[config.mk]
export PLATFORM = ihp-sg13g2
export DESIGN_NAME = traffic_phase_scheduler
export DESIGN_NICKNAME = d
export VERILOG_FILES = /design/src/rtl/traffic_pkg.sv /design/src/rtl/tick_prescaler.sv /design/src/rtl/traffic_phase_scheduler.sv
export SDC_FILE = /design/constraint.sdc
export NUM_CORES = 1
export LEC_CHECK = 0
export BUFFER_PORTS_ARGS = -buffer_cell sg13g2_buf_2
export CORE_MARGIN = 20
export CORE_UTILIZATION = 50
export CTS_CLUSTER_DIAMETER = 100
export DETAILED_ROUTE_END_ITERATION = 8
export GPL_TIMING_DRIVEN = 0
export PLACE_DENSITY = 0.71
export SLEW_MARGIN = 20
export SYNTH_ARGS = -nofsm -noshare
export SYNTH_HDL_FRONTEND = slang
export SYNTH_SLANG_ARGS = --single-unit
[constraint.sdc]
create_clock -name clk -period 2.15 [get_ports clk]
set_clock_uncertainty 0.2 [all_clocks]
set_input_delay 0.215 -clock clk [delete_from_list [all_inputs] [get_ports clk]]
set_output_delay 0.215 -clock clk [all_outputs]
set_load 0.02 [all_outputs]
[src/rtl/traffic_pkg.sv]
// traffic_pkg: shared definitions for the intersection signal blocks.
//   state_t   : scheduler state codes (also driven out as the debug phase)
//   RED/YELLOW/GREEN : one-hot signal head encodings {red, yellow, green}
//   PHASE_W   : width of the state / phase code
package traffic_pkg;

   localparam int PHASE_W = 3;

   typedef enum logic [PHASE_W-1:0] {
      ALL_RED = 3'd0,
      NS_G    = 3'd1,
      NS_Y    = 3'd2,
      EW_G    = 3'd3,
      EW_Y    = 3'd4,
      WALK    = 3'd5
   } state_t;

   localparam logic [2:0] RED    = 3'b100;
   localparam logic [2:0] YELLOW = 3'b010;
   localparam logic [2:0] GREEN  = 3'b001;

endpackage

[src/rtl/tick_prescaler.sv]
// tick_prescaler: divides clk down to a one-cycle tick every TICK_DIV cycles.
//   clk   : clock
//   rst   : synchronous active-high reset, counter to 0
//   clear : restart the count at 0 on the next cycle (phase realignment)
//   tick  : high on the cycle the count reaches TICK_DIV-1
module tick_prescaler #(
   parameter int TICK_DIV = 100_000_000
) (
   input  logic clk,
   input  logic rst,
   input  logic clear,
   output logic tick
);

   localparam int CNT_W = $clog2(TICK_DIV - 1) + 1;

   logic [CNT_W-1:0] cnt;

   assign tick = (cnt == CNT_W'(TICK_DIV - 1));

   always_ff @(posedge clk) begin
      if (rst || clear)
         cnt <= '0;
      else if (tick)
         cnt <= '0;
      else
         cnt <= cnt + 1'b1;
   end

endmodule

[src/rtl/traffic_phase_scheduler.sv]
// traffic_phase_scheduler: demand-actuated two-way intersection scheduler with
// an exclusive pedestrian phase.
//   clk, rst  : clock, synchronous active-high reset
//   ns_req    : NS vehicle detector (level, sampled on ticks)
//   ew_req    : EW vehicle detector (level, sampled on ticks)
//   ped_req   : pedestrian button (latched every cycle outside WALK)
//   NS_light  : NS head, one-hot {red, yellow, green}
//   EW_light  : EW head, same encoding
//   walk      : walk lamp, high only in WALK
//   phase     : current state code
module traffic_phase_scheduler
   import traffic_pkg::*;
#(
   parameter int TICK_DIV  = 100_000_000,
   parameter int MIN_GREEN = 4,
   parameter int MAX_GREEN = 10,
   parameter int YELLOW_T  = 2,
   parameter int ALL_RED_T = 1,
   parameter int WALK_T    = 5
) (
   input  logic               clk,
   input  logic               rst,
   input  logic               ns_req,
   input  logic               ew_req,
   input  logic               ped_req,
   output logic [2:0]         NS_light,
   output logic [2:0]         EW_light,
   output logic               walk,
   output logic [PHASE_W-1:0] phase
);

   localparam int TMAX_A = (YELLOW_T > ALL_RED_T) ? YELLOW_T : ALL_RED_T;
   localparam int TMAX   = (TMAX_A > WALK_T) ? TMAX_A : WALK_T;
   localparam int T_W    = $clog2(TMAX) + 1;
   localparam int EL_W   = $clog2(MAX_GREEN) + 1;

   state_t          state, state_next;
   logic            state_chg;
   logic            tick;
   logic [T_W-1:0]  tmr, t_inc;
   logic [EL_W-1:0] elapsed, e_inc;
   logic            ped_pending;
   logic            last_ns;   // 1: NS had the most recent green, 0: EW

   assign state_chg = (state_next != state);

   // Every state change realigns the tick grid so each timed state lasts
   // exactly N*TICK_DIV cycles.
   tick_prescaler #(.TICK_DIV(TICK_DIV)) u_presc (
      .clk   (clk),
      .rst   (rst),
      .clear (state_chg),
      .tick  (tick)
   );

   // Tick counts including the current tick; used for the decision made on it.
   assign t_inc = (tmr == T_W'(TMAX)) ? tmr : tmr + 1'b1;
   assign e_inc = (elapsed == EL_W'(MAX_GREEN)) ? elapsed : elapsed + 1'b1;

   always_ff @(posedge clk) begin
      if (rst)
         state <= ALL_RED;
      else
         state <= state_next;
   end

   always_ff @(posedge clk) begin
      if (rst || state_chg) begin
         tmr     <= '0;
         elapsed <= '0;
      end else if (tick) begin
         tmr     <= t_inc;
         elapsed <= e_inc;
      end
   end

   // Entry into WALK wins over a same-cycle press so the request is consumed.
   always_ff @(posedge clk) begin
      if (rst)
         ped_pending <= 1'b0;
      else if (state_next == WALK && state != WALK)
         ped_pending <= 1'b0;
      else if (state != WALK && ped_req)
         ped_pending <= 1'b1;
   end

   // Reset to EW-served so NS gets the first green.
   always_ff @(posedge clk) begin
      if (rst)
         last_ns <= 1'b0;
      else if (state_chg && state_next == NS_G)
         last_ns <= 1'b1;
      else if (state_chg && state_next == EW_G)
         last_ns <= 1'b0;
   end

   always_comb begin
      state_next = state;
      case (state)
         NS_G:
            if (tick && (ew_req || ped_pending) &&
                ((e_inc >= EL_W'(MIN_GREEN) && !ns_req) || e_inc == EL_W'(MAX_GREEN)))
               state_next = NS_Y;
         EW_G:
            if (tick && (ns_req || ped_pending) &&
                ((e_inc >= EL_W'(MIN_GREEN) && !ew_req) || e_inc == EL_W'(MAX_GREEN)))
               state_next = EW_Y;
         NS_Y, EW_Y:
            if (tick && t_inc == T_W'(YELLOW_T))
               state_next = ALL_RED;
         ALL_RED:
            if (tick && t_inc == T_W'(ALL_RED_T))
               state_next = ped_pending ? WALK : (last_ns ? EW_G : NS_G);
         WALK:
            if (tick && t_inc == T_W'(WALK_T))
               state_next = last_ns ? EW_G : NS_G;
         default:
            state_next = ALL_RED;
      endcase
   end

   always_comb begin
      NS_light = RED;
      EW_light = RED;
      walk     = 1'b0;
      case (state)
         NS_G:    NS_light = GREEN;
         NS_Y:    NS_light = YELLOW;
         EW_G:    EW_light = GREEN;
         EW_Y:    EW_light = YELLOW;
         WALK:    walk     = 1'b1;
         default: ;
      endcase
   end

   assign phase = state;

endmodule
Word-level counts from Yosys, hierarchy flattened
Index checks and enable logic that the tools add are counted.

Register bits: 42. Input bits: 5. Output and inout port bits: 10. Word-level logic and storage cells: 67.

Add/sub/neg operators: 3. $lt $le $gt $ge: 1. Equality and inequality tests: 17. Mux-type cells: 15. Reduce and logical (&&, ||, !) cells: 25.

Operators with widths (count): adder 28 x 1 -> 28 bit (second input constant) (1); == test 28 x 27 -> 1 bit (second input constant) (1); two-way mux 3 bit (6); case mux 3 bit (5 select lines) (1); logical AND 1 bit (13); case mux 3 bit (2 select lines) (2); == test 5 x 4 -> 1 bit (second input constant) (2); == test 3 x 2 -> 1 bit (second input constant) (3); == test 3 bit (second input constant) (3); == test 4 x 3 -> 1 bit (second input constant) (2); == test 3 x 1 -> 1 bit (second input constant) (2); OR reduction 2 bit (3); adder 5 x 1 -> 5 bit (second input constant) (1); >= comparator 5 x 3 -> 1 bit (second input constant) (1); logical OR 1 bit (5); two-way mux 5 bit (1); adder 4 x 1 -> 4 bit (second input constant) (1); == test 4 x 1 -> 1 bit (second input constant) (1); == test 4 x 2 -> 1 bit (second input constant) (1); two-way mux 4 bit (1); zero test 3 bit (1); two-way mux 1 bit (3); inequality test 3 bit (1); inequality test 3 bit (second input constant) (1); other kinds (3) (4).

Depth between registers and ports, before layout
Gate-level depths: netlist of the first run.

Depth in word-level cells: 12. Mapped depth: 9. Gate-level depth less buffers: 7.

Cells and area by module
From an unflattened synthesis of the first run, not the netlist that was laid out.

Cells, all modules: 291. Area, all modules: 4686.4 µm².

By module, submodules not included: tick_prescaler (instances 1, cells an instance 171, area an instance 2973.8 µm², seq. area each 1371.7 µm²); traffic_phase_scheduler (instances 1, cells an instance 120, area an instance 1712.6 µm², seq. area each 685.8 µm²).

Worst setup path before layout of the first run
No wires, ideal clock.

Path type: reg-to-reg. From: register u_presc.cnt[0]. To: register u_presc.cnt[24]. Setup time: 0.118 ns. Arrival time: 1.369 ns. Data required time: 1.832 ns. Setup slack: 0.463 ns. Stages on the path, launching flop included: 10. Buffers on the path: 2. Clock period less this slack: 1.687 ns. Cells stage by stage: dfrbpq_1 nand4_1 nor2_2 nand4_1 buf_4 o21ai_1 nand3_1 nand3b_1 buf_8 nor2_1.

Cells in the longest elaborated chain, start to end: 8. Elaborated cells on any way between the ends: 18. Those cells by class: 1 x add/sub; 2 x eq/ne; 6 x mux; 9 x reduce/logical.

Ends and longest elaborated chain: start: declaration (RTL line tick_prescaler.sv:17) `logic [CNT_W-1:0] cnt;`; start signal: assignment (RTL line tick_prescaler.sv:27) `cnt <= cnt + 1'b1;`; == test 28 x 27 -> 1 bit (RTL line tick_prescaler.sv:19) `assign tick = (cnt == CNT_W'(TICK_DIV - 1));`; logical AND 1 bit, on equally long branches (2 in a row) (RTL line traffic_phase_scheduler.sv:105, traffic_phase_scheduler.sv:101); two-way mux 3 bit, on equally long branches (RTL line traffic_phase_scheduler.sv:105, traffic_phase_scheduler.sv:101); case mux 3 bit (5 select lines) (RTL line traffic_phase_scheduler.sv:99) `case (state)`; inequality test 3 bit (RTL line traffic_phase_scheduler.sv:45) `assign state_chg = (state_next != state);`; logical OR 1 bit (RTL line tick_prescaler.sv:22) `if (rst || clear)`; OR reduction 2 bit (no source line).

Parallel ways exist; a longest one is shown, timed or not. A chain may end at the register's enable or synchronous reset.

Worst setup path in the final report of the first run
From: register u_presc.cnt[9]. To: register tmr[1].

Cells in the longest elaborated chain, start to end: 7. Elaborated cells on any way between the ends: 16. Those cells by class: 2 x eq/ne; 6 x mux; 8 x reduce/logical.

Ends and longest elaborated chain: == test 28 x 27 -> 1 bit (*) (RTL line tick_prescaler.sv:19); logical AND 1 bit, on equally long branches (2 in a row) (RTL line traffic_phase_scheduler.sv:105, traffic_phase_scheduler.sv:101); two-way mux 3 bit, on equally long branches (RTL line traffic_phase_scheduler.sv:105, traffic_phase_scheduler.sv:101); case mux 3 bit (5 select lines) (RTL line traffic_phase_scheduler.sv:99); inequality test 3 bit (RTL line traffic_phase_scheduler.sv:45); logical OR 1 bit (RTL line traffic_phase_scheduler.sv:68) `if (rst || state_chg) begin`; end signal: assignment (RTL line traffic_phase_scheduler.sv:72) `tmr <= t_inc;`; end: declaration (RTL line traffic_phase_scheduler.sv:40) `logic [T_W-1:0] tmr, t_inc;`.

Every way passes the cells marked *; elsewhere a longest branch is shown, timed or not.

==> results of run 1 <==
## flip-flops by register name, summed over array words and instances, names as in the netlist
| signal | cells |
|---|---|
| phase | 3 |
| last_ns | 1 |
| u_presc.cnt | 28 |
| elapsed | 5 |
| tmr | 4 |
| ped_pending | 1 |
## power breakdown
part           internal [W]  switching, W   total, W
Clock              0.000162      0.000179   0.000342
Combinational     0.0000182     0.0000244  0.0000426
Sequential          0.00106    0.00000470    0.00107
## logic make-up (layout without fill, tap and decap cells)
group | after synthesis | after routing | share of synthesized area, %
AO/OA/AOI/OAI | 31 | 31 | 6.90
other | 1 | 42 | 0.166
XOR/XNOR | 33 | 33 | 11.0
AND/OR/NAND/NOR | 146 | 146 | 30.6
flip-flops | 42 | 42 | 47.2
buffers and inverters | 20 | 73 | 4.16
## cell usage in the layout, fill, tap and decap left out, types with 2 or more instances in the layout
cell,n
buf_8,3
inv_1,18
nor4_2,3
and3_1,3
buf_2,20
or2_1,2
buf_4,10
nor2_1,46
xor2_1,21
dlygate4sd3_1,2
nand3b_1,5
nand4_1,14
nor2_2,3
nand3_1,16
nor2b_1,2
nand2_1,22
nor4_1,4
xnor2_1,12
dfrbpq_2,2
tiehi,42
and2_1,5
nand2b_1,4
or3_1,4
o21ai_1,14
nor3_1,5
and4_1,4
a21oi_1,11
dfrbpq_1,40
a21o_1,5
buf_1,20
## layer usage
| metal | wire length [µm] | vias to the layer above |
|---|---|---|
| Metal2 | 3930 | 897 |
| Metal1 | - | 1105 |
| Metal3 | 2970 | 24 |
| Metal5 | 0 | - |
| Metal4 | 120 | 0 |
## per-stage QoR
| stage | area [µm²] | TNS [ns] |
|---|---|---|
| 3_5_place_dp | 4860 | -5.71 |
| 3_3_place_gp | 4790 | 0 |
| 6_report | 5190 | 0 |
| 2_1_floorplan | 4660 | 0 |
| 5_1_grt | 5190 | -0.442 |
| 4_1_cts | 5120 | 0 |
## final timing paths
| path | to | depth (start not counted) | startpoint | slack, ns |
|---|---|---|---|---|
| min reg2reg | u_presc.cnt[0]$_SDFF_PP0_ | 1 | u_presc.cnt[0]$_SDFF_PP0_ | 0.1 |
| max reg2reg | tmr[1]$_SDFFE_PP0P_ | 11 | u_presc.cnt[9]$_SDFF_PP0_ | 0.08 |
| min | u_presc.cnt[0]$_SDFF_PP0_ | 1 | u_presc.cnt[0]$_SDFF_PP0_ | 0.1 |
| max | tmr[1]$_SDFFE_PP0P_ | 11 | u_presc.cnt[9]$_SDFF_PP0_ | 0.08 |
## cell type report
class	instances	area, µm²	area share (%)
plain buffers	8	116	2.24
clock buffers	9	131	2.52
clock inverters	6	32.7	0.630
inverters	12	65.3	1.26
multi-input cells	210	2150	41.4
flip-flops and latches	42	2060	39.7
tie cells	42	305	5.88
repair buffers	38	328	6.33
## timing repair
action / in CTS / in global routing
hold buffers: 2 / 0
endpoints found under the setup margin: 30 / 24
setup buffers: 5 / 7
pin swaps: 5 / 7
gates resized for setup: 5 / 6
hold endpoints to repair: 2 / 0
==> results.sh, run 1 <==
export IMPL_insertion_delay_ns=0.22
export IMPL_start_util_pct=51.7
export IMPL_hpwl_um=5260
export IMPL_ir_drop_v=0.00206
export IMPL_synth_ff_type="dfrbpq_1"
export IMPL_overflow=0
export IMPL_grt_max_degree=9
export IMPL_dp_slack_ns=-0.244
export IMPL_critPathKind="reg2reg"
export IMPL_setup_viol=0
export IMPL_grt_pass1_wl_um=11800
export IMPL_required_ns=2.05
export IMPL_filler_cell_count=461
export IMPL_synth_most_common_cell="nor2_1"
export IMPL_taps=0
export IMPL_die_x_um=133
export IMPL_grt_pass1_vias=2059
export IMPL_critical_path_slowest_cell="and4_2"
export IMPL_io_pins=15
export IMPL_crit_chain="nor4_2 > and4_2 > nand4_1 > buf_4 > buf_2 > o21ai_1 > nand3_1 > nand3b_1 > buf_8 > buf_2 > a21oi_1"
export IMPL_cts_tree="built"
export IMPL_synth_cell_type_count=31
export IMPL_hold_violations=0
export IMPL_drive_above_1_share_pct=12.0
export IMPL_rows=24
export IMPL_fin_hold_ws_ns=0.0954
export IMPL_timing_critical_path_buf_inv=4
export IMPL_worstMarginPinSlew_ns=0.307
export IMPL_dp_cells=338
export IMPL_avgViaCountPerCell=5.52
export IMPL_post_route_period_util_pct=96.3
export IMPL_dr_pass1_iters=4
export IMPL_diodes=0
export IMPL_power_w=0.00145
export IMPL_maxCapViolCount=0
export IMPL_synthesis_instances=273
export IMPL_grt_busiest_layer="Metal2"
export IMPL_worstPathArrival_ns=1.97
export IMPL_start_kind="register"
export IMPL_die_area_mm2=0.0178
export IMPL_relSlewSlack_pct=87.7
export IMPL_worst_path_most_repeated_cell="buf_2"
export IMPL_powerDensity_mw_per_mm2=280
export IMPL_avgSynthCellArea_um2=16.0
export IMPL_status="finished clean"
export IMPL_hp_class="reg2reg"
export IMPL_htree_levels=3
export IMPL_drtIter0Drc=160
export IMPL_core_area_mm2=0.00845
export IMPL_yosysTopAreaCell="dfrbpq_1"
export IMPL_synth_top_cell_area_share_pct=47.2
export IMPL_clkTransAtPathRegs_ns=0.04
export IMPL_grt_use_metal2_pct=14.8
export IMPL_seq_area_frac_synth_pct=47.2
export IMPL_slowest_delay_ns=0.24
export IMPL_grtUsageTotal_pct=5.69
export IMPL_fin_crit_ns=2.07
export IMPL_die_h_um=133
export IMPL_port_buffers=14
export IMPL_numCtsBuffers=9
export IMPL_netlist_area_mm2=0.00436
export IMPL_clockBufferDepth=2
export IMPL_finalNonFillerCells=367
export IMPL_cp_max_fo=8
export IMPL_drt_wl_total_um=7020
export IMPL_via_count=2026
export IMPL_avgRoutedWirePerCell_um=19.1
export IMPL_final_core_util_pct=61.4
export IMPL_nets=368
export IMPL_leakagePower_nw=221
export IMPL_ys_seq_elements=42
export IMPL_fanout_violations=0
export IMPL_root_buffer="buf_4"
export IMPL_metal4_usage_pct=0
export IMPL_gp_congestion=0.453
export IMPL_yosys_top_cells_count="46 x nor2_1, 42 x dfrbpq_1, 22 x nand2_1"
export IMPL_slew_violations=0
export IMPL_grt_use_metal3_pct=8.74
export IMPL_drc=0
export IMPL_synthTopCellsByArea="dfrbpq_1 47%, nor2_1 7.7%, xor2_1 7.0%, xnor2_1 4.0%, nand2_1 3.7%"
export IMPL_fmaxAchievable_ghz=0.483
export IMPL_end_kind="register"
export IMPL_path_delay_family="simple AND/OR/NAND/NOR gates"
export IMPL_area_delta_synth_final_pct=18.9
export IMPL_antenna_found_initial=0
export IMPL_synth_warning_count=1
export IMPL_setup_ws_ns=0.0804
export IMPL_antenna_left=0
export IMPL_cts_sinks=42
No activity file was read; power rests on OpenSTA's default activity.
==> run 2, diff against run 1 <==
--- a/config.mk
+++ b/config.mk
@@ -13,3 +13,3 @@
 export GPL_TIMING_DRIVEN = 0
-export PLACE_DENSITY = 0.71
+export PLACE_DENSITY = 0.69
 export SLEW_MARGIN = 20
==> constraint.sdc (replaced) <==
create_clock -name clk -period 2.15 [get_ports clk]
set_clock_uncertainty 0.2 [all_clocks]
set_input_delay 0.1075 -clock clk [delete_from_list [all_inputs] [get_ports clk]]
set_output_delay 0.1075 -clock clk [all_outputs]
set_load 0.02 [all_outputs]
==> results.sh, run 2 (synthesis gave the netlist of run 1 again) <==
export IMPL_ir_drop_v=0.00284
export IMPL_grtUsageTotal_pct=5.62
export IMPL_clockBufferDepth=2
export IMPL_fmaxAchievable_ghz=0.498
export IMPL_top_register="u_presc.cnt"
export IMPL_status="finished clean"
export IMPL_start_kind="register"
export IMPL_critical_path_slowest_cell="dfrbpq_1"
export IMPL_fanout_violations=0
export IMPL_dp_slack_ns=-0.218
export IMPL_antenna_left=0
export IMPL_placed_area_mm2=0.00486
export IMPL_worst_path_most_repeated_cell="buf_2"
export IMPL_area_delta_synth_final_pct=18.5
export IMPL_multiInputGateArea_mm2=0.00215
export IMPL_powerDensity_mw_per_mm2=280
export IMPL_hp_class="reg2reg"
export IMPL_htree_levels=3
export IMPL_drive_above_1_share_pct=11.8
export IMPL_fin_crit_ns=2.01
export IMPL_diodes=0
export IMPL_largest_register_ff_count=28
export IMPL_fin_hold_ws_ns=0.0996
export IMPL_grt_pass1_vias=2017
export IMPL_overflow=0
export IMPL_reg_largest_list="u_presc.cnt: 28 flops, elapsed: 5 flops, tmr: 4 flops"
export IMPL_critPathKind="reg2reg"
export IMPL_clkTransAtPathRegs_ns=0.05
export IMPL_end_kind="register"
export IMPL_hold_violations=0
export IMPL_fin_area_mm2=0.00517
export IMPL_slowest_delay_ns=0.23
export IMPL_io_pins=15
export IMPL_taps=0
export IMPL_relSlewSlack_pct=87.6
export IMPL_leakagePower_nw=219
export IMPL_root_buffer="buf_4"
export IMPL_path_delay_family="simple AND/OR/NAND/NOR gates"
export IMPL_numCtsBuffers=9
export IMPL_die_x_um=133
export IMPL_cts_tree="built"
export IMPL_setup_tns_ns=0
export IMPL_dr_pass1_iters=4
export IMPL_start_util_pct=51.7
export IMPL_worstMarginPinSlew_ns=0.311
export IMPL_required_ns=2.06
export IMPL_setup_viol=0
export IMPL_timing_critical_path_buf_inv=5
export IMPL_rows=24
export IMPL_setup_ws_ns=0.141
export IMPL_die_h_um=133
export IMPL_drt_wl_total_um=6850
export IMPL_gp_congestion=0.453
export IMPL_cts_sinks=42
export IMPL_insertion_delay_ns=0.23
export IMPL_filler_cell_count=478
export IMPL_via_count=2001
export IMPL_avgRoutedWirePerCell_um=18.8
export IMPL_hpwl_um=5100
export IMPL_maxCapViolCount=0
export IMPL_crit_chain="nand4_1 > nor2_2 > nand4_1 > buf_4 > buf_2 > o21ai_1 > nand3_1 > buf_2 > nand3b_1 > buf_8 > buf_2 > nor2_1"
export IMPL_final_cell_mix="46 x nor2_1, 42 x dfrbpq_1, 42 x tiehi, 22 x nand2_1"
export IMPL_nets=366
export IMPL_drc=0
export IMPL_avgViaCountPerCell=5.48
export IMPL_final_common_cell="nor2_1"
export IMPL_grt_pass1_wl_um=11400
export IMPL_core_area_mm2=0.00845
export IMPL_antenna_found_initial=0
export IMPL_ff_latch_area_mm2=0.00206
export IMPL_cp_max_fo=8
export IMPL_grt_max_degree=9
export IMPL_power_w=0.00145
export IMPL_slew_violations=0
export IMPL_drtIter0Drc=98
export IMPL_ff2ff_setup_slack_ns=0.14
export IMPL_port_buffers=14
export IMPL_worstPathArrival_ns=1.92
export IMPL_post_route_period_util_pct=93.4
export IMPL_die_area_mm2=0.0178
[run 2: cell count changes in the layout (fill, tap and decap cells not counted), sizes merged]
cell and change:
buf -2
[run 2: stage by stage]
step / std cells / util (%)
2_1_floorplan: 314 / -
3_3_place_gp: 328 / 56.7
3_5_place_dp: 338 / 57.5
4_1_cts: 361 / 60.6
5_1_grt: 365 / 61.2
6_report: 365 / 61.2
[run 2: timing repair]
action,4_1_cts,5_1_grt
pin swaps,3,2
setup endpoints to repair,27,29
hold endpoints to repair,3,0
hold buffers,2,0
resized for setup,3,5
setup buffers,6,4
[run 2: tightest hold or removal path, delay by kind of cell (launching register included)]
| family | cells | cell delay, ns |
|---|---|---|
| compound gates | 1 | 0.04 |
| flops | 1 | 0.18 |
| simple gates | 1 | 0.05 |
[run 2: final cells by class]
type / instances / area share [%]
Buffer: 8 / 2.25
Clock buffer: 9 / 2.53
Clock inverter: 6 / 0.632
Inverter: 12 / 1.26
Multi-Input combinational cell: 210 / 41.5
Sequential cell: 42 / 39.8
Tie cell: 42 / 5.89
Timing Repair Buffer: 36 / 6.11
[run 2: power by group]
group	internal (W)	total (W)	switching, W
logic	0.0000173	0.0000411	0.0000238
clock network	0.000162	0.000342	0.000180
registers	0.00106	0.00107	0.00000488
total	0.00124	0.00145	0.000208
[run 2: per-layer routing]
metal   vias to the layer above  global-route usage (%)  wire [µm]
Metal5                        -                       0          0
Metal1                     1103                       -          -
Metal3                       23                    8.48       2920
Metal4                        0                       0        141
Metal2                      875                    14.9       3790
[run 2: worst paths after layout]
check                            startpoint                         end  depth (start not counted)
setup / recovery  u_presc.cnt[1]$_SDFF_PP0_  u_presc.cnt[14]$_SDFF_PP0_                         12
hold reg to reg        last_ns$_SDFFE_PP0P_        last_ns$_SDFFE_PP0P_                          2
hold / removal         last_ns$_SDFFE_PP0P_        last_ns$_SDFFE_PP0P_                          2
setup reg to reg  u_presc.cnt[1]$_SDFF_PP0_  u_presc.cnt[14]$_SDFF_PP0_                         12
